This design was run with modified .lib files in place of the original ASAP7 PDK's. Gate delays, capacitances and power were changed (see the excerpt below), so these are not the results of the original ASAP7. The PDK's .lef, .gds and wire RC files are unchanged.

===== src/rtl/cpu_pkg.sv =====
// Shared CPU definitions: bus widths, reset fetch address and the
// {pc, data} record carried through the fetch buffer.
package cpu_pkg;

  localparam int ADDR_W = 8;
  localparam int DATA_W = 8;

  localparam logic [ADDR_W-1:0] RESET_PC = 8'h00;

  typedef struct packed {
    logic [ADDR_W-1:0] pc;
    logic [DATA_W-1:0] data;
  } fetch_entry_t;

endpackage


===== src/rtl/fetch_fifo.sv =====
// Small synchronous FIFO of fetched program bytes. The head is read
// straight from the storage registers, so the output has no path from the write data.
module fetch_fifo
  import cpu_pkg::*;
#(
  parameter int DEPTH = 2,
  localparam int PTR_W = $clog2(DEPTH),
  localparam int CNT_W = $clog2(DEPTH + 1)
) (
  input  logic             clock,
  input  logic             reset,
  input  logic             push_i,
  input  logic             pop_i,
  input  logic             flush_i,
  input  fetch_entry_t     entry_i,
  output fetch_entry_t     head_o,
  output logic [CNT_W-1:0] count_o
);

  fetch_entry_t     mem_q [DEPTH];
  logic [PTR_W-1:0] rdPtr_q;
  logic [PTR_W-1:0] wrPtr_q;
  logic [CNT_W-1:0] count_q;

  // Flush keeps the stored bytes but empties the queue; they are never shown as valid again.
  always_ff @(posedge clock) begin
    if (reset) begin
      for (int i = 0; i < DEPTH; i++) begin
        mem_q[i] <= '0;
      end
      rdPtr_q <= '0;
      wrPtr_q <= '0;
      count_q <= '0;
    end else if (flush_i) begin
      rdPtr_q <= '0;
      wrPtr_q <= '0;
      count_q <= '0;
    end else begin
      if (push_i) begin
        mem_q[wrPtr_q] <= entry_i;
        wrPtr_q        <= wrPtr_q + 1'b1;
      end
      if (pop_i) begin
        rdPtr_q <= rdPtr_q + 1'b1;
      end
      case ({push_i, pop_i})
        2'b10:   count_q <= count_q + 1'b1;
        2'b01:   count_q <= count_q - 1'b1;
        default: count_q <= count_q;
      endcase
    end
  end

  assign head_o  = mem_q[rdPtr_q];
  assign count_o = count_q;

endmodule


===== src/rtl/fetch_unit.sv =====
// Instruction-fetch front end: drives the block ROM address, hides its
// one-cycle read latency and hands PC-tagged bytes to the core.
module fetch_unit
  import cpu_pkg::*;
#(
  parameter int DEPTH = 2
) (
  input  logic              clock,
  input  logic              reset,
  output logic [ADDR_W-1:0] rom_address,
  input  logic [DATA_W-1:0] rom_data,
  output logic              byte_valid,
  output logic [DATA_W-1:0] byte_data,
  output logic [ADDR_W-1:0] byte_pc,
  input  logic              byte_ready,
  input  logic              redirect,
  input  logic [ADDR_W-1:0] redirect_pc
);

  localparam int CNT_W = $clog2(DEPTH + 1);
  localparam logic [CNT_W:0] DepthLimit = (CNT_W + 1)'(DEPTH);

  logic [ADDR_W-1:0] romAddr_q, romAddr_d;
  logic [ADDR_W-1:0] inflightPc_q, inflightPc_d;
  logic              inflight_q, inflight_d;

  logic              pop;
  logic              push;
  logic              issue;
  logic [CNT_W:0]    occupancy;
  logic [CNT_W-1:0]  fifoCount;
  fetch_entry_t      pushEntry;
  fetch_entry_t      headEntry;

  assign pop       = byte_valid & byte_ready;
  assign push      = inflight_q & ~redirect;
  assign pushEntry = '{pc: inflightPc_q, data: rom_data};

  // The byte in flight already owns a buffer slot, so it counts toward the limit.
  always_comb begin
    occupancy = {1'b0, fifoCount} + {{CNT_W{1'b0}}, inflight_q} - {{CNT_W{1'b0}}, pop};
    issue     = ~redirect && (occupancy < DepthLimit);
  end

  always_comb begin
    romAddr_d    = romAddr_q;
    inflightPc_d = inflightPc_q;
    inflight_d   = 1'b0;
    if (redirect) begin
      romAddr_d = redirect_pc;
    end else if (issue) begin
      inflight_d   = 1'b1;
      inflightPc_d = romAddr_q;
      romAddr_d    = romAddr_q + 1'b1;
    end
  end

  always_ff @(posedge clock) begin
    if (reset) begin
      romAddr_q    <= RESET_PC;
      inflightPc_q <= RESET_PC;
      inflight_q   <= 1'b0;
    end else begin
      romAddr_q    <= romAddr_d;
      inflightPc_q <= inflightPc_d;
      inflight_q   <= inflight_d;
    end
  end

  fetch_fifo #(
    .DEPTH(DEPTH)
  ) u_fifo (
    .clock   (clock),
    .reset   (reset),
    .push_i  (push),
    .pop_i   (pop),
    .flush_i (redirect),
    .entry_i (pushEntry),
    .head_o  (headEntry),
    .count_o (fifoCount)
  );

  assign rom_address = romAddr_q;
  assign byte_valid  = (fifoCount != '0);
  assign byte_data   = headEntry.data;
  assign byte_pc     = headEntry.pc;

endmodule


===== config.mk =====
export PLATFORM = asap7
export DESIGN_NAME = fetch_unit
export DESIGN_NICKNAME = d
export VERILOG_FILES = /design/src/rtl/cpu_pkg.sv /design/src/rtl/fetch_fifo.sv /design/src/rtl/fetch_unit.sv
export SDC_FILE = /design/constraint.sdc
export NUM_CORES = 1
export LEC_CHECK = 0
export ABC_CLOCK_PERIOD_IN_PS = 470
export BUFFER_PORTS_ARGS = -buffer_cell BUFx4_ASAP7_75t_R
export CORE_MARGIN = 1
export CORE_UTILIZATION = 60
export CORNER = TC
export CTS_CLUSTER_SIZE = 12
export DETAILED_ROUTE_END_ITERATION = 8
export GPL_ROUTABILITY_DRIVEN = 0
export PLACE_DENSITY = 0.85
export SLEW_MARGIN = 20
export SYNTH_ARGS = -nofsm -noshare
export SYNTH_HDL_FRONTEND = slang
export SYNTH_SLANG_ARGS = --single-unit
export TC_NLDM_LIB_FILES = /design/modified/asap7sc7p5t_AO_RVT_TT_nldm_211120.lib /design/modified/asap7sc7p5t_INVBUF_RVT_TT_nldm_220122.lib /design/modified/asap7sc7p5t_OA_RVT_TT_nldm_211120.lib /design/modified/asap7sc7p5t_SIMPLE_RVT_TT_nldm_211120.lib /design/modified/asap7sc7p5t_SEQ_RVT_TT_nldm_220123.lib
export TNS_END_PERCENT = 100

===== constraint.sdc =====
# times in ps, capacitances in fF
create_clock -name clock -period 470 [get_ports clock]
set_input_delay 0 -clock clock [delete_from_list [all_inputs] [get_ports clock]]
set_output_delay 0 -clock clock [all_outputs]
set_load 5 [all_outputs]

===== asap7_excerpts/config.mk =====
# From asap7/config.mk (excerpt)
# A value set with ?= is a default, which the design's own settings replace.
export DONT_USE_CELLS          = *x1p*_ASAP7* *xp*_ASAP7*
export DONT_USE_CELLS          += SDF* ICG*
export PLACE_DENSITY ?= 0.60
export MIN_ROUTING_LAYER       ?= M2
export MIN_CLK_ROUTING_LAYER   ?= M4
export MAX_ROUTING_LAYER       ?= M7

===== asap7_excerpts/tech.lef =====
# From asap7/lef/asap7_tech_1x_201209.lef (excerpt)
LAYER M2
  TYPE ROUTING ;
  DIRECTION HORIZONTAL ;
  WIDTH 0.018 ;
  PITCH 0.045 0.036 ;
END M2
LAYER M3
  TYPE ROUTING ;
  DIRECTION VERTICAL ;
  PITCH 0.036 ;
  WIDTH 0.018 ;
END M3
LAYER M4
  TYPE ROUTING ;
  DIRECTION HORIZONTAL ;
  PITCH 0.048 ;
  WIDTH 0.024 ;
END M4
LAYER M5
  TYPE ROUTING ;
  DIRECTION VERTICAL ;
  PITCH 0.048 ;
  WIDTH 0.024 ;
END M5
LAYER M6
  TYPE ROUTING ;
  DIRECTION HORIZONTAL ;
  PITCH 0.064 ;
  WIDTH 0.032 ;
END M6
LAYER M7
  TYPE ROUTING ;
  DIRECTION VERTICAL ;
  PITCH 0.064 ;
  WIDTH 0.032 ;
  TYPE ROUTING ;
  DIRECTION VERTICAL ;
END M7
# From asap7/lef/asap7sc7p5t_28_R_1x_220121a.lef (excerpt)
SITE asap7sc7p5t
  CLASS CORE ;
  SIZE 0.054 BY 0.270 ;
END asap7sc7p5t

===== asap7_excerpts/setRC.tcl =====
# From asap7/setRC.tcl (excerpt)
# Resistance in kohm and capacitance in fF, per um of wire. Final timing uses extracted values instead.
set_layer_rc -layer M2 -resistance 4.62311E-02 -capacitance 1.84542E-01
set_layer_rc -layer M3 -resistance 3.63251E-02 -capacitance 1.53955E-01
set_layer_rc -layer M4 -resistance 2.03083E-02 -capacitance 1.89434E-01
set_layer_rc -layer M5 -resistance 1.93005E-02 -capacitance 1.71593E-01
set_layer_rc -layer M6 -resistance 1.18619E-02 -capacitance 1.76146E-01
set_layer_rc -layer M7 -resistance 1.25311E-02 -capacitance 1.47030E-01
set_wire_rc -signal -resistance 3.23151E-02 -capacitance 1.73323E-01
set_wire_rc -clock -resistance 5.13971E-02 -capacitance 1.44549E-01

===== asap7_excerpts/modified/cells.lib =====
/* modified .lib (not the original values) */
/* An excerpt, not the whole library; the values are the modified ones that the flow read. It holds,
   for a selection of cell families, the type with the most instances after synthesis (run 1). Some
   cells of the worst setup path after layout (run 1) are included. Delay tables are given for some
   arcs of that path, cut to the rows and columns near its slews and loads. Of an arc's conditions,
   only those that set its delay on the path are kept. The other tables are samples, cut to their
   first index points. Units and nominal conditions, the same in each file, are given once. Other
   cells, attributes and tables are omitted. */
/* /design/modified/asap7sc7p5t_AO_RVT_TT_nldm_211120.lib (modified) */
library (asap7sc7p5t_AO_RVT_TT_nldm_211120) {
  delay_model : table_lookup;
  capacitive_load_unit (1,ff);
  leakage_power_unit : "1pW";
  time_unit : "1ps";
  voltage_unit : "1V";
  nom_voltage : 0.7;
  lu_table_template (delay_template_7x7_x1) {
    variable_1 : input_net_transition;
    variable_2 : total_output_net_capacitance;
  }
  cell (AO21x1_ASAP7_75t_R) {
    area : 0.08748;
    leakage_power () {
      value : 100.706;
    }
    pin (Y) {
      direction : output;
      function : "(A1 * A2) + (B)";
      max_capacitance : 46.08;
      timing () {
        related_pin : "A1";
        timing_sense : positive_unate;
        timing_type : combinational;
        cell_rise (delay_template_7x7_x1) {
          index_1 ("5, 10");
          index_2 ("0.72, 1.44");
          values ( \
            "12.9579, 15.5013", \
            "13.819, 16.361" \
          );
        }
      }
    }
    pin (A1) {
      direction : input;
      capacitance : 0.556025;
    }
    pin (A2) {
      direction : input;
      capacitance : 0.57002;
    }
    pin (B) {
      direction : input;
      capacitance : 0.570737;
    }
  }
}
/* /design/modified/asap7sc7p5t_INVBUF_RVT_TT_nldm_220122.lib (modified) */
library (asap7sc7p5t_INVBUF_RVT_TT_nldm_211120) {
  lu_table_template (delay_template_7x7_x1) {
    variable_1 : input_net_transition;
    variable_2 : total_output_net_capacitance;
  }
  power_lut_template (power_template_7x7_x1) {
    variable_1 : input_transition_time;
    variable_2 : total_output_net_capacitance;
  }
  cell (BUFx2_ASAP7_75t_R) {
    area : 0.0729;
    leakage_power () {
      value : 132.333;
    }
    pin (Y) {
      direction : output;
      function : "A";
      max_capacitance : 92.16;
    }
    pin (A) {
      direction : input;
      capacitance : 0.390024;
    }
  }
  cell (BUFx4_ASAP7_75t_R) {
    area : 0.10206;
    pin (Y) {
      direction : output;
      function : "A";
      max_capacitance : 184.32;
      timing () {
        related_pin : "A";
        timing_sense : positive_unate;
        timing_type : combinational;
        cell_rise (delay_template_7x7_x1) {
          index_1 ("5, 10, 20");
          index_2 ("2.88, 5.76, 11.52");
          values ( \
            "17.3439, 20.136, 24.8996", \
            "18.5484, 21.4632, 26.1594", \
            "21.1533, 23.9333, 28.688" \
          );
        }
      }
    }
    pin (A) {
      direction : input;
      capacitance : 0.393288;
    }
  }
  cell (INVx1_ASAP7_75t_R) {
    area : 0.04374;
    leakage_power () {
      value : 62.4137;
    }
    pin (Y) {
      direction : output;
      function : "!A";
      max_capacitance : 46.08;
      timing () {
        related_pin : "A";
        timing_sense : negative_unate;
        timing_type : combinational;
        cell_rise (delay_template_7x7_x1) {
          index_1 ("5, 10, 20");
          index_2 ("0.72, 1.44, 2.88");
          values ( \
            "6.90715, 9.84125, 15.5755", \
            "8.69936, 11.6159, 17.3129", \
            "11.5932, 15.2686, 21.1646" \
          );
        }
      }
      internal_power () {
        related_pin : "A";
        rise_power (power_template_7x7_x1) {
          index_1 ("5, 10");
          index_2 ("0.72, 1.44");
          values ( \
            "0.0851032, 0.0873299", \
            "0.0813659, 0.0834666" \
          );
        }
      }
    }
    pin (A) {
      direction : input;
      capacitance : 0.483544;
    }
  }
}
/* /design/modified/asap7sc7p5t_OA_RVT_TT_nldm_211120.lib (modified) */
library (asap7sc7p5t_OA_RVT_TT_nldm_211120) {
  lu_table_template (delay_template_7x7_x1) {
    variable_1 : input_net_transition;
    variable_2 : total_output_net_capacitance;
  }
  power_lut_template (power_template_7x7_x1) {
    variable_1 : input_transition_time;
    variable_2 : total_output_net_capacitance;
  }
  cell (OA21x2_ASAP7_75t_R) {
    area : 0.10206;
    leakage_power () {
      value : 163.596;
    }
    pin (Y) {
      direction : output;
      function : "(A1 * B) + (A2 * B)";
      max_capacitance : 92.16;
      timing () {
        related_pin : "B";
        timing_sense : positive_unate;
        timing_type : combinational;
        when : "(A1 * !A2)";
        cell_rise (delay_template_7x7_x1) {
          index_1 ("40, 80, 160");
          index_2 ("1.44, 2.88");
          values ( \
            "19.3348, 21.7865", \
            "23.3592, 25.8776", \
            "28.9822, 31.6199" \
          );
        }
      }
      internal_power () {
        related_pin : "B";
        when : "(!A1 * A2)";
        rise_power (power_template_7x7_x1) {
          index_1 ("5, 10, 20");
          index_2 ("1.44, 2.88");
          values ( \
            "0.152752, 0.160134", \
            "0.149496, 0.156655", \
            "0.145816, 0.14913" \
          );
        }
      }
    }
    pin (A1) {
      direction : input;
      capacitance : 0.587965;
    }
    pin (A2) {
      direction : input;
      capacitance : 0.619984;
    }
    pin (B) {
      direction : input;
      capacitance : 0.607013;
    }
  }
}
/* /design/modified/asap7sc7p5t_SIMPLE_RVT_TT_nldm_211120.lib (modified) */
library (asap7sc7p5t_SIMPLE_RVT_TT_nldm_211120) {
  lu_table_template (delay_template_7x7_x1) {
    variable_1 : input_net_transition;
    variable_2 : total_output_net_capacitance;
  }
  cell (AND3x1_ASAP7_75t_R) {
    area : 0.08748;
    leakage_power () {
      value : 86.6536;
    }
    pin (Y) {
      direction : output;
      function : "(A * B * C)";
      max_capacitance : 46.08;
      timing () {
        related_pin : "A";
        timing_sense : positive_unate;
        timing_type : combinational;
        cell_rise (delay_template_7x7_x1) {
          index_1 ("5, 10, 20");
          index_2 ("0.72, 1.44, 2.88");
          values ( \
            "23.8745, 27.9973, 35.0481", \
            "25.2869, 29.4613, 36.4311", \
            "28.411, 32.4653, 39.5038" \
          );
        }
      }
    }
    pin (A) {
      direction : input;
      capacitance : 0.636935;
    }
    pin (B) {
      direction : input;
      capacitance : 0.597256;
    }
    pin (C) {
      direction : input;
      capacitance : 0.596473;
    }
  }
  cell (NAND2x1_ASAP7_75t_R) {
    area : 0.08748;
    leakage_power () {
      value : 122.256;
    }
    pin (Y) {
      direction : output;
      function : "(!A) + (!B)";
      max_capacitance : 46.08;
      timing () {
        related_pin : "A";
        timing_sense : negative_unate;
        timing_type : combinational;
        cell_rise (delay_template_7x7_x1) {
          index_1 ("160, 320");
          index_2 ("0.72, 1.44, 2.88");
          values ( \
            "46.9025, 55.8572, 70.2599", \
            "66.6259, 78.4375, 98.1185" \
          );
        }
      }
    }
    pin (A) {
      direction : input;
      capacitance : 0.871361;
    }
    pin (B) {
      direction : input;
      capacitance : 0.871491;
    }
  }
  cell (NOR2x1_ASAP7_75t_R) {
    area : 0.08748;
    leakage_power () {
      value : 59.0852;
    }
    pin (Y) {
      direction : output;
      function : "(!A * !B)";
      max_capacitance : 46.08;
      timing () {
        related_pin : "A";
        timing_sense : negative_unate;
        timing_type : combinational;
        cell_rise (delay_template_7x7_x1) {
          index_1 ("5, 10, 20");
          index_2 ("0.72, 1.44, 2.88");
          values ( \
            "10.2557, 13.356, 19.4637", \
            "11.9173, 15.042, 21.1814", \
            "14.5553, 18.0323, 24.2046" \
          );
        }
      }
    }
    pin (A) {
      direction : input;
      capacitance : 0.911238;
    }
    pin (B) {
      direction : input;
      capacitance : 0.925634;
    }
  }
  cell (OR3x1_ASAP7_75t_R) {
    area : 0.08748;
    leakage_power () {
      value : 79.0292;
    }
    pin (Y) {
      direction : output;
      function : "(A) + (B) + (C)";
      max_capacitance : 46.08;
      timing () {
        related_pin : "A";
        timing_sense : positive_unate;
        timing_type : combinational;
        cell_rise (delay_template_7x7_x1) {
          index_1 ("5, 10, 20");
          index_2 ("0.72, 1.44");
          values ( \
            "13.4377, 16.5286", \
            "15.1302, 18.2152", \
            "18.034, 21.1265" \
          );
        }
      }
    }
    pin (A) {
      direction : input;
      capacitance : 0.621084;
    }
    pin (B) {
      direction : input;
      capacitance : 0.580715;
    }
    pin (C) {
      direction : input;
      capacitance : 0.581015;
    }
  }
  cell (XNOR2x2_ASAP7_75t_R) {
    area : 0.16038;
    leakage_power () {
      value : 179.768;
    }
    pin (Y) {
      direction : output;
      function : "(A * B) + (!A * !B)";
      max_capacitance : 92.16;
      timing () {
        related_pin : "A";
        timing_sense : positive_unate;
        timing_type : combinational;
        when : "B";
        cell_rise (delay_template_7x7_x1) {
          index_1 ("5, 10, 20");
          index_2 ("1.44, 2.88");
          values ( \
            "14.7471, 17.2359", \
            "15.5247, 18.0131", \
            "17.0386, 19.5188" \
          );
        }
      }
    }
    pin (A) {
      direction : input;
      capacitance : 1.00183;
    }
    pin (B) {
      direction : input;
      capacitance : 0.968558;
    }
  }
}
/* /design/modified/asap7sc7p5t_SEQ_RVT_TT_nldm_220123.lib (modified) */
library (asap7sc7p5t_SEQ_RVT_TT_nldm_220123) {
  lu_table_template (delay_template_7x7) {
    variable_1 : input_net_transition;
    variable_2 : total_output_net_capacitance;
  }
  power_lut_template (passive_power_template_7x1) {
    variable_1 : input_transition_time;
  }
  cell (DFFHQNx1_ASAP7_75t_R) {
    area : 0.2916;
    leakage_power () {
      value : 250.413;
    }
    pin (QN) {
      direction : output;
      function : "IQN";
      max_capacitance : 46.08;
      timing () {
        related_pin : "CLK";
        timing_sense : non_unate;
        timing_type : rising_edge;
        cell_fall (delay_template_7x7) {
          index_1 ("10, 20, 40");
          index_2 ("11.52, 23.04, 46.08");
          values ( \
            "73.1143, 102.887, 161.288", \
            "75.6739, 105.441, 163.838", \
            "80.0771, 109.836, 168.237" \
          );
        }
      }
    }
    pin (CLK) {
      direction : input;
      capacitance : 0.34181;
      internal_power () {
        when : "(!D * !QN)";
        fall_power (passive_power_template_7x1) {
          index_1 ("5, 10, 20");
          values ( \
            "0.648436, 0.644558, 0.637892" \
          );
        }
      }
    }
    pin (D) {
      direction : input;
      capacitance : 0.402352;
    }
    ff (IQN,IQNN) {
      clocked_on : "CLK";
      next_state : "!D";
    }
  }
}

# results with the modified .lib
# Word level (Yosys, flattened, before mapping)
# Memory sizes are Yosys's and may differ from the RTL's. A register that Yosys moved wholly into a read port is not among the register bits.
# Index checks and enable logic that the tools add are counted.
dict set report totals {
  wordCells 42
  output_inout_bits 25
  regBits 21
  mem_bits_rw 32
  n_memories 1
}
dict set report classes {
  bitwise 3
  eq_ne 2
  order_cmp 1
  mux 15
  reduce_logical 7
  add_sub_neg 7
}
# name words width rd rd_ports_with_merged_regs wr line
set memory_table {}
lappend memory_table {u_fifo.mem_q 2 16 1 1 2 fetch_fifo.sv:20} ;# fetch_entry_t mem_q [DEPTH];
# op count
set op_table {}
lappend op_table {{$mux W16} 1}
lappend op_table {{$mux W8} 2}
lappend op_table {{$reduce_or A16 Y1} 1}
lappend op_table {{$mux W1} 11}
lappend op_table {{$add A8 B1 Y8 const B} 1}
lappend op_table {{$reduce_bool A2 Y1} 3}
lappend op_table {{$pmux W2 S2} 1}
lappend op_table {{$add A2 B1 Y3} 1}
lappend op_table {{$lt A3 B2 Y1 const B} 1}
lappend op_table {{$sub A3 B1 Y3} 1}
lappend op_table {{$add A1 B1 Y1 const B} 2}
lappend op_table {{$add A2 B1 Y2 const B} 1}
lappend op_table {{$and A1 B1 Y1} 2}
lappend op_table {{$eq A2 B1 Y1 const B} 1}
lappend op_table {{$eq A2 B2 Y1 const B} 1}
lappend op_table {{$reduce_and A2 Y1} 1}
lappend op_table {{$reduce_or A2 Y1} 1}
lappend op_table {{$sub A2 B1 Y2 const B} 1}
lappend op_table {{$logic_and A1 B1 Y1} 1}
lappend op_table {{$not A1 Y1} 1}

# Depth between registers and ports, before layout
# Gate-level depths: netlist (run 1).
dict set report logic_depth {
  ltp_word 8
  depth_mapped 6
}

# By module
# Synthesis (run 1) repeated with hierarchy kept, for this count alone.
dict set report unflattened {
  hier_cells 287
  area_unflattened_um2 37.019
}
# mod instances cells_each area_each_um2 seq_area_each_um2
set by_module_without_submodules {}
lappend by_module_without_submodules {fetch_fifo 1 184 24.363 10.789}
lappend by_module_without_submodules {fetch_unit 1 103 12.655 4.957}

# Worst setup path before layout (run 1)
# OpenSTA, ideal clock, no wires.
dict set report synth_timing {
  path_type {register to register}
  from {reg romAddr_q[3], in the netlist rom_address[3]}
  to {reg romAddr_q[7], in the netlist rom_address[7]}
  slack_ps 267.1
  path_stages_with_launch 6
  path_buffers 1
  period_less_slack_ps 202.9
  setup_ps 4.3
  t_arrival_ps 198.6
  t_required_ps 465.7
  cell_sequence {DFFHQNx1 > BUFx6f > OR5x1 > OR3x1 > OR3x1 > AO32x1}
}
dict set report synth_between {
  elab_chain_len 3
}
# item line
set synth_lines {}
lappend synth_lines {{from (decl)} fetch_unit.sv:23} ;# logic [ADDR_W-1:0] romAddr_q, romAddr_d;
lappend synth_lines {{from (signal assigned)} fetch_unit.sv:64} ;# romAddr_q <= romAddr_d;
lappend synth_lines {{$add A8 B1 Y8} fetch_unit.sv:54} ;# romAddr_d = romAddr_q + 1'b1;
lappend synth_lines {{$mux W8} fetch_unit.sv:51} ;# end else if (issue) begin
lappend synth_lines {{$mux W8} fetch_unit.sv:49} ;# if (redirect) begin
# Every way passes these cells. The select of a mux whose other input is x is not followed.
# A chain may end at the register's enable or synchronous reset.

# The excerpt's cells in the synthesized netlist (run 1)
# lib_cell count total_area_um2
set synth_cells_by_type {}
lappend synth_cells_by_type {DFFHQNx1 54 15.746}
lappend synth_cells_by_type {INVx1 46 2.012}
lappend synth_cells_by_type {OA21x2 23 2.347}
lappend synth_cells_by_type {AND3x1 22 1.925}
lappend synth_cells_by_type {BUFx2 21 1.531}
lappend synth_cells_by_type {AO21x1 19 1.662}
lappend synth_cells_by_type {NAND2x1 18 1.575}
lappend synth_cells_by_type {OR3x1 17 1.487}
lappend synth_cells_by_type {XNOR2x2 5 0.802}
lappend synth_cells_by_type {NOR2x1 3 0.262}
lappend synth_cells_by_type {{types not in the excerpt (15)} 54 6.605}
lappend synth_cells_by_type {{all cells} 282 35.954}

# Slew, load and delay along the final worst setup path (run 1)
# Extracted parasitics: loads include the wires, and delays are computed at the effective capacitance, not at the whole load.
dict set report layout_launch {
  path_type {register to output}
  launch_clock_arrival_ps 38.3
}
# lib_cell pins edge_in_out wire_delay_in_ps input_slew_ps fanout load_cap_fF cell_delay_ps t_out_ps
set layout_arcs {}
lappend layout_arcs {DFFHQNx1 {CLK -> QN} {rise -> fall} 0.0 29.0 32 28.12 113.9 152.2}
lappend layout_arcs {NAND2x1 {A -> Y} {fall -> rise} 7.2 171.5 1 0.70 48.0 207.4}
lappend layout_arcs {OA21x2 {B -> Y} {rise -> rise} 0.1 47.5 1 0.53 18.5 226.0}
lappend layout_arcs {BUFx4 {A -> Y} {rise -> rise} 0.0 9.5 1 5.19 20.5 246.6}
dict set report layout_capture {
  t_arrival_ps 247.1
  t_required_ps 470.0
  slack_ps 222.9
}

# results with the modified .lib
==> metrics.cfg, run 1 <==
[worst_setup_path]
critPathBufInv=1
rrSetupSlack_ps=253
worstPathMaxFanout=32
cp_top_family=flip-flops
crit_type=register to primary output
crit_arrival_ps=247
cp.required_ps=470
crit_path_top_delay_cell=DFFHQNx1
startpoint_type=register
cp_slowest_stage_delay_ps=114
crit_path_end_kind=primary output
path_cells=NAND2x1 > OA21x2 > BUFx4

[floorplanning]
dieHeight_um=9.741
placeableCoreArea_um2=57.97
dieArea_um2=94.89
io_pins=45
core.rowCount=28
start_util_pct=62.02
die_w_um=9.741

[global_route]
grt_max_degree=33
track_usage_pct=8.488
grt_pass1_vias=2564
gr-total-overflow=0
grt_pass1_wl_um=1072

[timing]
max_slew.worst_pin.slew_ps=214.5
maxSlewHeadroom_pct=32.98
fmax_ghz=4.047
hold_ws_ps=0.3967
final-hold-violation-count=0
tns_ps=0
period_share_pct=52.57
finalCriticalPeriod_ps=247.1
setup_violations=0
fin_ws_ps=222.9
rsz0062_at_grt=false
skew_ps=3.831
finalMaxSlewViolations=0

[logic_synthesis]
synthFlopType=DFFHQNx1
synthTopCellsByArea=DFFHQNx1 44%, OA21x2 6.5%, INVx1 5.6%
async_flop_share_pct=0
synth_top_area_share_pct=43.80
synthTopCellsByCount=54 x DFFHQNx1, 46 x INVx1, 23 x OA21x2, 22 x AND3x1, 21 x BUFx2
ys_ff_latch=54
synthDistinctLibCells=25
yosys_warnings=1
avgSynthCellArea_um2=0.1275
synth_top_cell_by_area=DFFHQNx1
yosysMostFrequentCell=DFFHQNx1
netlist_area_um2=35.95
synthCells=282
synth_nets=302
ys_seq_area_share_pct=43.80

[route]
dr.pass1.iters=4
drtIter0Drc=57
routed_wl_um=650
via_count=2653
drc=0
wl_per_cell_um=1.617
postRouteAntennaNets=0
routed_via_density=6.600

[cells_and_area]
drive_gt1_share_pct=39.60
diodes=0
nets=365
area_growth_pct=21.25
stdcell_count=402
post-route-cell-area_um2=43.59
finalCoreUtilization_pct=75.20
n_fill_cell=308

[placed_design]
dpl.hpwl_um=434.8
portBuffers=44
dp_cells=361
placed_area_um2=40.49
place_ws_ps=256.1

[clocking]
cts.path.max_buffers=2
cts_tree=done
clk_pin_slew_ps=29
clock-sinks=54
clk_latency_ps=38
cts_max_level=2
cts_buffers=5
root_buffer=BUFx2

[status]
status=finished, final reports clean

[power_and_ir_drop]
leakagePower_nw=40.73
p_per_area_nw_per_um2=5853
total_power_mw=0.2551
peakVddDrop_uv=1857

[run]
cap_violations=0

[hold_path]
holdCritPathClass=primary input to register

-- layer usage --
layer	wire length [µm]	vias up	global-route usage [%]
M7	0	-	0
M6	0	0	0
M5	25	0	2.858
M4	56	41	3.248
M3	342	154	18.48
M2	226	1383	16.39
M1	-	1075	-
-- repair_timing --
item / CTS / global route
gates resized for setup: 0 / 0
setup buffers: 0 / 0
hold buffers: 33 / 0
hold endpoints to repair: 22 / 0
endpoints found under the setup margin: 0 / 0
-- layout make-up --
class / count / area (µm²) / share of cell area [%]
clock buffer: 7 / 0.5978 / 1.371
sequential: 54 / 15.75 / 36.12
inverter: 46 / 2.012 / 4.615
multi-input combinational: 160 / 16.52 / 37.89
clock inverter: 1 / 0.1021 / 0.2341
tap: 56 / 1.633 / 3.746
timing repair buffer: 78 / 6.984 / 16.02
-- logic make-up (layout without fill, tap and decap cells) --
logic type	Yosys count	in the layout	synth area share, %
AOI/OAI and AO/OA	78	78	24.49
and+or+nand+nor	77	77	19.22
buffers and inverters	68	132	10.26
DFF	54	54	43.80
xor gates and xnor gates	5	5	2.230
-- worst paths after layout --
| path | start | cells past startpoint | end |
|---|---|---|---|
| max | register | 3 | byte_data[0] |
| min | redirect_pc[7] | 4 | rom_address[7] |
| min reg2reg | inflightPc_q[0] | 1 | u_fifo.mem_q[0][8] |
| max reg2reg | rom_address[3] | 4 | rom_address[7] |
-- where the power goes --
group | switching, mW | leakage, nW | internal [mW]
sequential | 0.00479 | 13.0 | 0.159
combinational | 0.0198 | 26.9 | 0.0209
clock | 0.0340 | 0.752 | 0.0169
-- worst min-delay path, delay by kind of cell --
family / cells / cell delay (ps)
buf+inv: 3 / 39
compound gates: 1 / 13
-- flip-flops by register name, summed over array words and instances (netlist names), named ones only --
name	flops
rom_address	8
u_fifo.count_o	2
inflight_q	1
u_fifo.wrPtr_q	1
u_fifo.rdPtr_q	1
inflightPc_q	8
u_fifo.mem_q	32
-- cells in the final DEF (no fill, tap or decap), types with 2 or more instances in the layout --
master	n
OR4x1	2
AO21x1	19
INVx1	46
OAI21x1	2
AND3x1	22
AND5x1	2
AOI21x1	3
OAI22x1	8
AO32x1	10
BUFx2	38
NOR2x1	3
DFFHQNx1	54
OR3x1	17
NAND2x1	18
OA21x2	23
BUFx4f	2
AND2x2	11
XNOR2x2	5
OA211x2	9
BUFx4	44
Note: power is estimated with default switching activity, not from simulation.
==> run 2, diff against run 1 <==
ABC_CLOCK_PERIOD_IN_PS = 222   (was 470)
CORE_UTILIZATION = 51   (was 60)
PLACE_DENSITY = 0.77   (was 0.85)
clock period = 222 ps   (was 470 ps; I/O delays follow)
# results with the modified .lib
==> metrics.cfg, run 2 (synthesized netlist as in run 1, its figures left out) <==
[clocking]
cts_max_level=2  ; unchanged
clock-sinks=54  ; unchanged
cts_buffers=5  ; unchanged
cts.path.max_buffers=2  ; unchanged
clk_pin_slew_ps=26  ; -3 ps
cts_setup_buffers=0  ; unchanged
root_buffer=BUFx2
clk_latency_ps=37  ; about the same
cts_tree=done

[power_and_ir_drop]
p_clk_share_pct=18.1  ; -1.8 points
pwr-share-comb_pct=17.3  ; +1.3 points
peakVddDrop_uv=3493  ; +88%
p_sw_share_pct=22.63  ; -0.32 points
power_frac_seq_pct=64.5  ; +0.4 points
total_power_mw=0.5314  ; +110%
switching_power_mw=0.1203  ; +110%
leakagePower_nw=42.09  ; +3.3%
intPower_mw=0.4111  ; +110%
p_per_area_nw_per_um2=11960  ; +100%

[worst_setup_path]
cp.required_ps=259  ; -211 ps
rr_worst_depth=4  ; unchanged
crit_path_top_delay_cell=OR5x1
cp_top_family=simple AND/OR/NAND/NOR gates
rr_startpoint=rom_address[4]
critPathBufInv=0  ; -1
crit_type=register to register
startpoint_type=register
rrSetupSlack_ps=13  ; -239 ps
worstPathMaxFanout=4  ; -88%
crit_path_end_kind=register
rr_endpoint=rom_address[7]
path_cells=OR5x1 > OR3x1 > OR3x1 > AO32x1
crit_arrival_ps=245  ; -2 ps
cp_common_cell=OR3x1
cp_slowest_stage_delay_ps=62  ; -52 ps

[route]
drtIter0Drc=58  ; +1.8%
wl_m4_um=61  ; +8.9%
wl_per_cell_um=1.531  ; -5.3%
highest_layer=M5
m2_length_um=236  ; +4.4%
routed_wl_um=634  ; -2.5%
routed_via_density=6.379  ; -3.3%
drc=0  ; unchanged
via_count=2641  ; -0.45%
postRouteAntennaNets=0  ; unchanged
m3_length_um=305  ; -11%
dr.pass1.iters=4  ; unchanged

[global_route]
grt_pass1_wl_um=1083  ; +1.0%
grt_max_degree=34  ; +3.0%
grt_pass1_vias=2604  ; +1.6%
track_usage_pct=7.461  ; -1.0 points
gr-total-overflow=0  ; unchanged

[hold_path]
hold_depth=3  ; -1
whs_endpoint=rom_address[3]
min_from=redirect
holdCritPathClass=primary input to register

[cells_and_area]
nets=374  ; +2.5%
stdcell_count=414  ; +3.0%
mostFrequentLayoutCells=54 x DFFHQNx1, 46 x INVx1, 44 x BUFx4
top_register=u_fifo.mem_q
diodes=0  ; unchanged
mostFrequentLayoutCell=DFFHQNx1
largest_reg_flops=32  ; unchanged
n_fill_cell=345  ; +12%
drive_gt1_share_pct=40.96  ; +1.4 points
area_growth_pct=23.56

[placed_design]
dp_cells=375  ; +3.9%
dpl.hpwl_um=437.8  ; +0.69%
portBuffers=44  ; unchanged

[timing]
tns_ps=0  ; unchanged
final-hold-violation-count=0  ; unchanged
period_share_pct=94.01
hold_ws_ps=0.6363  ; +0.2396 ps
setup_violations=0  ; unchanged
max_slew.worst_pin.slew_ps=108.6  ; -105.8 ps
finalMaxSlewViolations=0  ; unchanged
fmax_ghz=4.791
rsz0062_at_grt=false
finalCriticalPeriod_ps=208.7
skew_ps=3.475  ; -0.3552 ps
maxSlewHeadroom_pct=66.05  ; +33 points

[floorplanning]
start_util_pct=53.03  ; -9.0 points
core.rowCount=30  ; +7.1%
die_w_um=10.40  ; +6.7%
io_pins=45  ; unchanged
placeableCoreArea_um2=67.80  ; +17%
dieHeight_um=10.40  ; +6.7%
dieArea_um2=108.1  ; +14%

[status]
status=finished, final reports clean

[run]
cap_violations=0  ; unchanged

[run 2: power by group through the flow]
stage / Sequential, mW / Clock [mW] / Combinational [mW]
3_3_place_gp: 0.357 / 0 / 0.0837
5_1_grt: 0.343 / 0.105 / 0.0966
6_report: 0.343 / 0.0963 / 0.0922
4_1_cts: 0.343 / 0.0983 / 0.0923
3_5_place_dp: 0.357 / 0 / 0.0841
2_1_floorplan: 0.355 / 0 / 0.0617
[run 2: how the worst max path moves through the flow]
stage	start	depth (start not counted)	slack [ps]	endpoint
2_1_floorplan	rom_address[3]	5	19	rom_address[7]
3_3_place_gp	rom_address[4]	4	18	rom_address[7]
5_1_grt	rom_address[4]	4	10	rom_address[7]
6_report	rom_address[4]	4	13	rom_address[7]
4_1_cts	rom_address[4]	4	15	rom_address[7]
3_5_place_dp	rom_address[4]	4	17	rom_address[7]
[run 2: final cells by class]
class,count,area [µm²],area share (%)
Multi-Input combinational cell,160,16.52,37.18
Sequential cell,54,15.75,35.44
Tap cell,60,1.750,3.938
Inverter,46,2.012,4.529
Clock buffer,6,0.4811,1.083
Clock inverter,1,0.07290,0.1641
Timing Repair Buffer,87,7.844,17.66
[run 2: metal layers]
layer | up-vias | track usage, %
M1 | 1092 | -
M2 | 1361 | 15.58
M3 | 152 | 15.28
M4 | 36 | 2.550
M5 | 0 | 2.844
M6 | 0 | 0
M7 | - | 0
[run 2: worst min-delay path: stages]
cell and delay [ps]:
BUFx4 23, AOI211x1 14, BUFx2 12
[run 2: metrics by stage]
stage	cell area [µm²]	setup WS [ps]	utilization, %
final	44.43	13.29	65.53
after global routing	44.43	10.29	65.53
after CTS	44.43	15.10	65.53
after detailed placement	41.54	17.02	61.27
after global placement	41.54	18.20	61.27
after floorplan	35.95	19.08	-
[run 2: repair_timing]
item / CTS / global route
resized for setup: 0 / 0
hold buffers: 32 / 0
setup endpoints to repair: 0 / 0
hold endpoints to repair: 23 / 0
==> run 3, diff against run 2 <==
CORE_UTILIZATION = 53   (was 51)
CTS_BUF_LIST = BUFx8_ASAP7_75t_R   (was unset)
GPL_TIMING_DRIVEN = 0   (was unset)
PLACE_DENSITY = 0.8   (was 0.77)
# results with the modified .lib
==> metrics.cfg, run 3 (synthesized netlist as in run 1, its figures left out) <==
[cells_and_area]
diodes=0  ; unchanged
post-route-cell-area_um2=45.04  ; +1.4%
largest_reg_flops=32  ; unchanged
drive_gt1_share_pct=41.46  ; +0.50 points
n_fill_cell=360  ; +4.3%
finalCoreUtilization_pct=67.74  ; +2.2 points
top_register=u_fifo.mem_q
nets=376  ; +0.53%
mostFrequentLayoutCell=DFFHQNx1
area_growth_pct=25.26
stdcell_count=417  ; +0.72%
mostFrequentLayoutCells=54 x DFFHQNx1, 46 x INVx1, 45 x BUFx2

[timing]
skew_ps=1.913  ; -1.562 ps
final-hold-violation-count=0  ; unchanged
tns_ps=0  ; unchanged
max_slew.worst_pin.slew_ps=111.1  ; +2.434 ps
fin_ws_ps=9.667  ; -3.623 ps
fmax_ghz=4.710  ; -1.7%
rsz0062_at_grt=false
finalCriticalPeriod_ps=212.3  ; +3.623 ps
setup_violations=0  ; unchanged
finalMaxSlewViolations=0  ; unchanged
maxSlewHeadroom_pct=65.29  ; -0.76 points
period_share_pct=95.65  ; +1.6 points

[clocking]
clk_pin_slew_ps=12  ; -14 ps
cts_setup_buffers=0  ; unchanged
ctsResizeCount=0  ; unchanged
clock-sinks=54  ; unchanged
clk_latency_ps=34  ; -3 ps
cts_buffers=5  ; unchanged
cts.path.max_buffers=2  ; unchanged
ctsHoldBuffers=24  ; -25%
cts_max_level=2  ; unchanged
root_buffer=BUFx8
cts_tree=done

[worst_setup_path]
cp_slowest_stage_delay_ps=59  ; -3 ps
startpoint_type=register
cp_common_cell=OR3x1
crit_arrival_ps=244  ; about the same
crit_path_end_kind=register
path_cells=BUFx6f > OR5x1 > OR3x1 > OR3x1 > AO32x1
cp.required_ps=254  ; -5 ps
rr_startpoint=rom_address[3]
rrSetupSlack_ps=10  ; -4 ps
crit_path_top_delay_cell=OR5x1
worstPathMaxFanout=5  ; +1
rr_endpoint=rom_address[7]
rr_worst_depth=5  ; +1
crit_type=register to register

[floorplanning]
die_w_um=10.24  ; -1.5%
core.rowCount=30  ; unchanged
placeableCoreArea_um2=66.48  ; -1.9%
start_util_pct=54.08  ; +1.0 points
io_pins=45  ; unchanged
dieHeight_um=10.24  ; -1.5%
dieArea_um2=104.8  ; -3.1%

[hold_path]
whs_endpoint=rom_address[4]
holdCritPathClass=primary input to register
min_from=redirect_pc[4]
hold_depth=3  ; unchanged

[route]
via_count=2667  ; +0.98%
dr.pass1.iters=3  ; -1
routed_wl_um=648  ; +2.2%
postRouteAntennaNets=0  ; unchanged
drtIter0Drc=75  ; +29%
wl_per_cell_um=1.554  ; +1.5%
routed_via_density=6.396  ; +0.26%
drc=0  ; unchanged

[placed_design]
placed_area_um2=42.09  ; +1.3%
dp_cells=385  ; +2.7%
portBuffers=43  ; -2.3%
place_ws_ps=12.02  ; -5.002 ps
dpl.hpwl_um=480.6  ; +9.8%

[global_route]
gr-total-overflow=0  ; unchanged
grt_pass1_wl_um=1090  ; +0.65%
track_usage_pct=8.154  ; +0.69 points
grt_max_degree=17  ; -50%
grt_pass1_vias=2538  ; -2.5%

[power_and_ir_drop]
leakagePower_nw=43.00  ; +2.2%
p_sw_share_pct=21.18  ; -1.4 points
p_clk_share_pct=26.0  ; +7.9 points
power_frac_seq_pct=58.6  ; -5.9 points
switching_power_mw=0.1256  ; +4.5%
p_per_area_nw_per_um2=13170  ; +10%
peakVddDrop_uv=3783  ; +8.3%
intPower_mw=0.4674  ; +14%
pwr-share-comb_pct=15.4  ; -1.9 points

[status]
status=finished, final reports clean

[run]
cap_violations=0  ; unchanged

-- run 3: cell types whose count changed in the layout (fill, tap and decap cells not counted), sizes merged --
cell	change
BUF	+2
INV	+1
-- run 3: final cells by class --
class / count / area, µm² / area share [%]
Buffer: 22 / 1.677 / 3.723
Tap cell: 60 / 1.750 / 3.885
Clock buffer: 6 / 1.050 / 2.331
Multi-Input combinational cell: 160 / 16.52 / 36.68
Inverter: 46 / 2.012 / 4.467
Sequential cell: 54 / 15.75 / 34.96
Clock inverter: 2 / 0.1458 / 0.3237
Timing Repair Buffer: 67 / 6.138 / 13.63
-- run 3: worst max-delay path by stage --
stage / to / slack (ps) / start
6_report: rom_address[7] / 10 / rom_address[3]
5_1_grt: rom_address[7] / 3 / rom_address[3]
4_1_cts: rom_address[7] / 11 / rom_address[3]
3_5_place_dp: rom_address[7] / 12 / rom_address[3]
3_3_place_gp: rom_address[7] / 14 / rom_address[3]
2_1_floorplan: rom_address[7] / 19 / rom_address[3]
-- run 3: per-layer routing --
metal  GRT usage, %  share of wire (%)  wire length [µm]  vias to the layer above
M1                -                  -                 -                     1097
M2            17.47                 37               240                     1387
M3            17.01                 49               320                      154
M4            2.724                9.7                63                       29
M5            2.335                3.9                25                        0
M6                0                  0                 0                        0
M7                0                  0                 0                        -
-- run 3: through the flow --
step / power (mW) / hold WS (ps)
finish: 0.5931 / 0.5029
global route: 0.6062 / 0.2818
CTS: 0.5944 / 0.7392
detailed placement: 0.4416 / 18.63
global placement: 0.4408 / 17.95
floorplan: 0.4171 / 4.425
-- run 3: power by group through the flow --
stage | combinational, mW | clock (mW) | sequential [mW]
detailed placement | 0.0855 | 0 | 0.356
CTS | 0.0916 | 0.155 | 0.348
global route | 0.0956 | 0.163 | 0.348
floorplan | 0.0617 | 0 | 0.355
global placement | 0.0849 | 0 | 0.356
finish | 0.0913 | 0.154 | 0.348
-- run 3: worst max-delay path: cells and delay by family, from the launching register on --
kind	cells	cell delay, ps
and+or+nand+nor	3	133
DFF	1	39
buffers and inverters	1	15
AOI/OAI and AO/OA	1	22
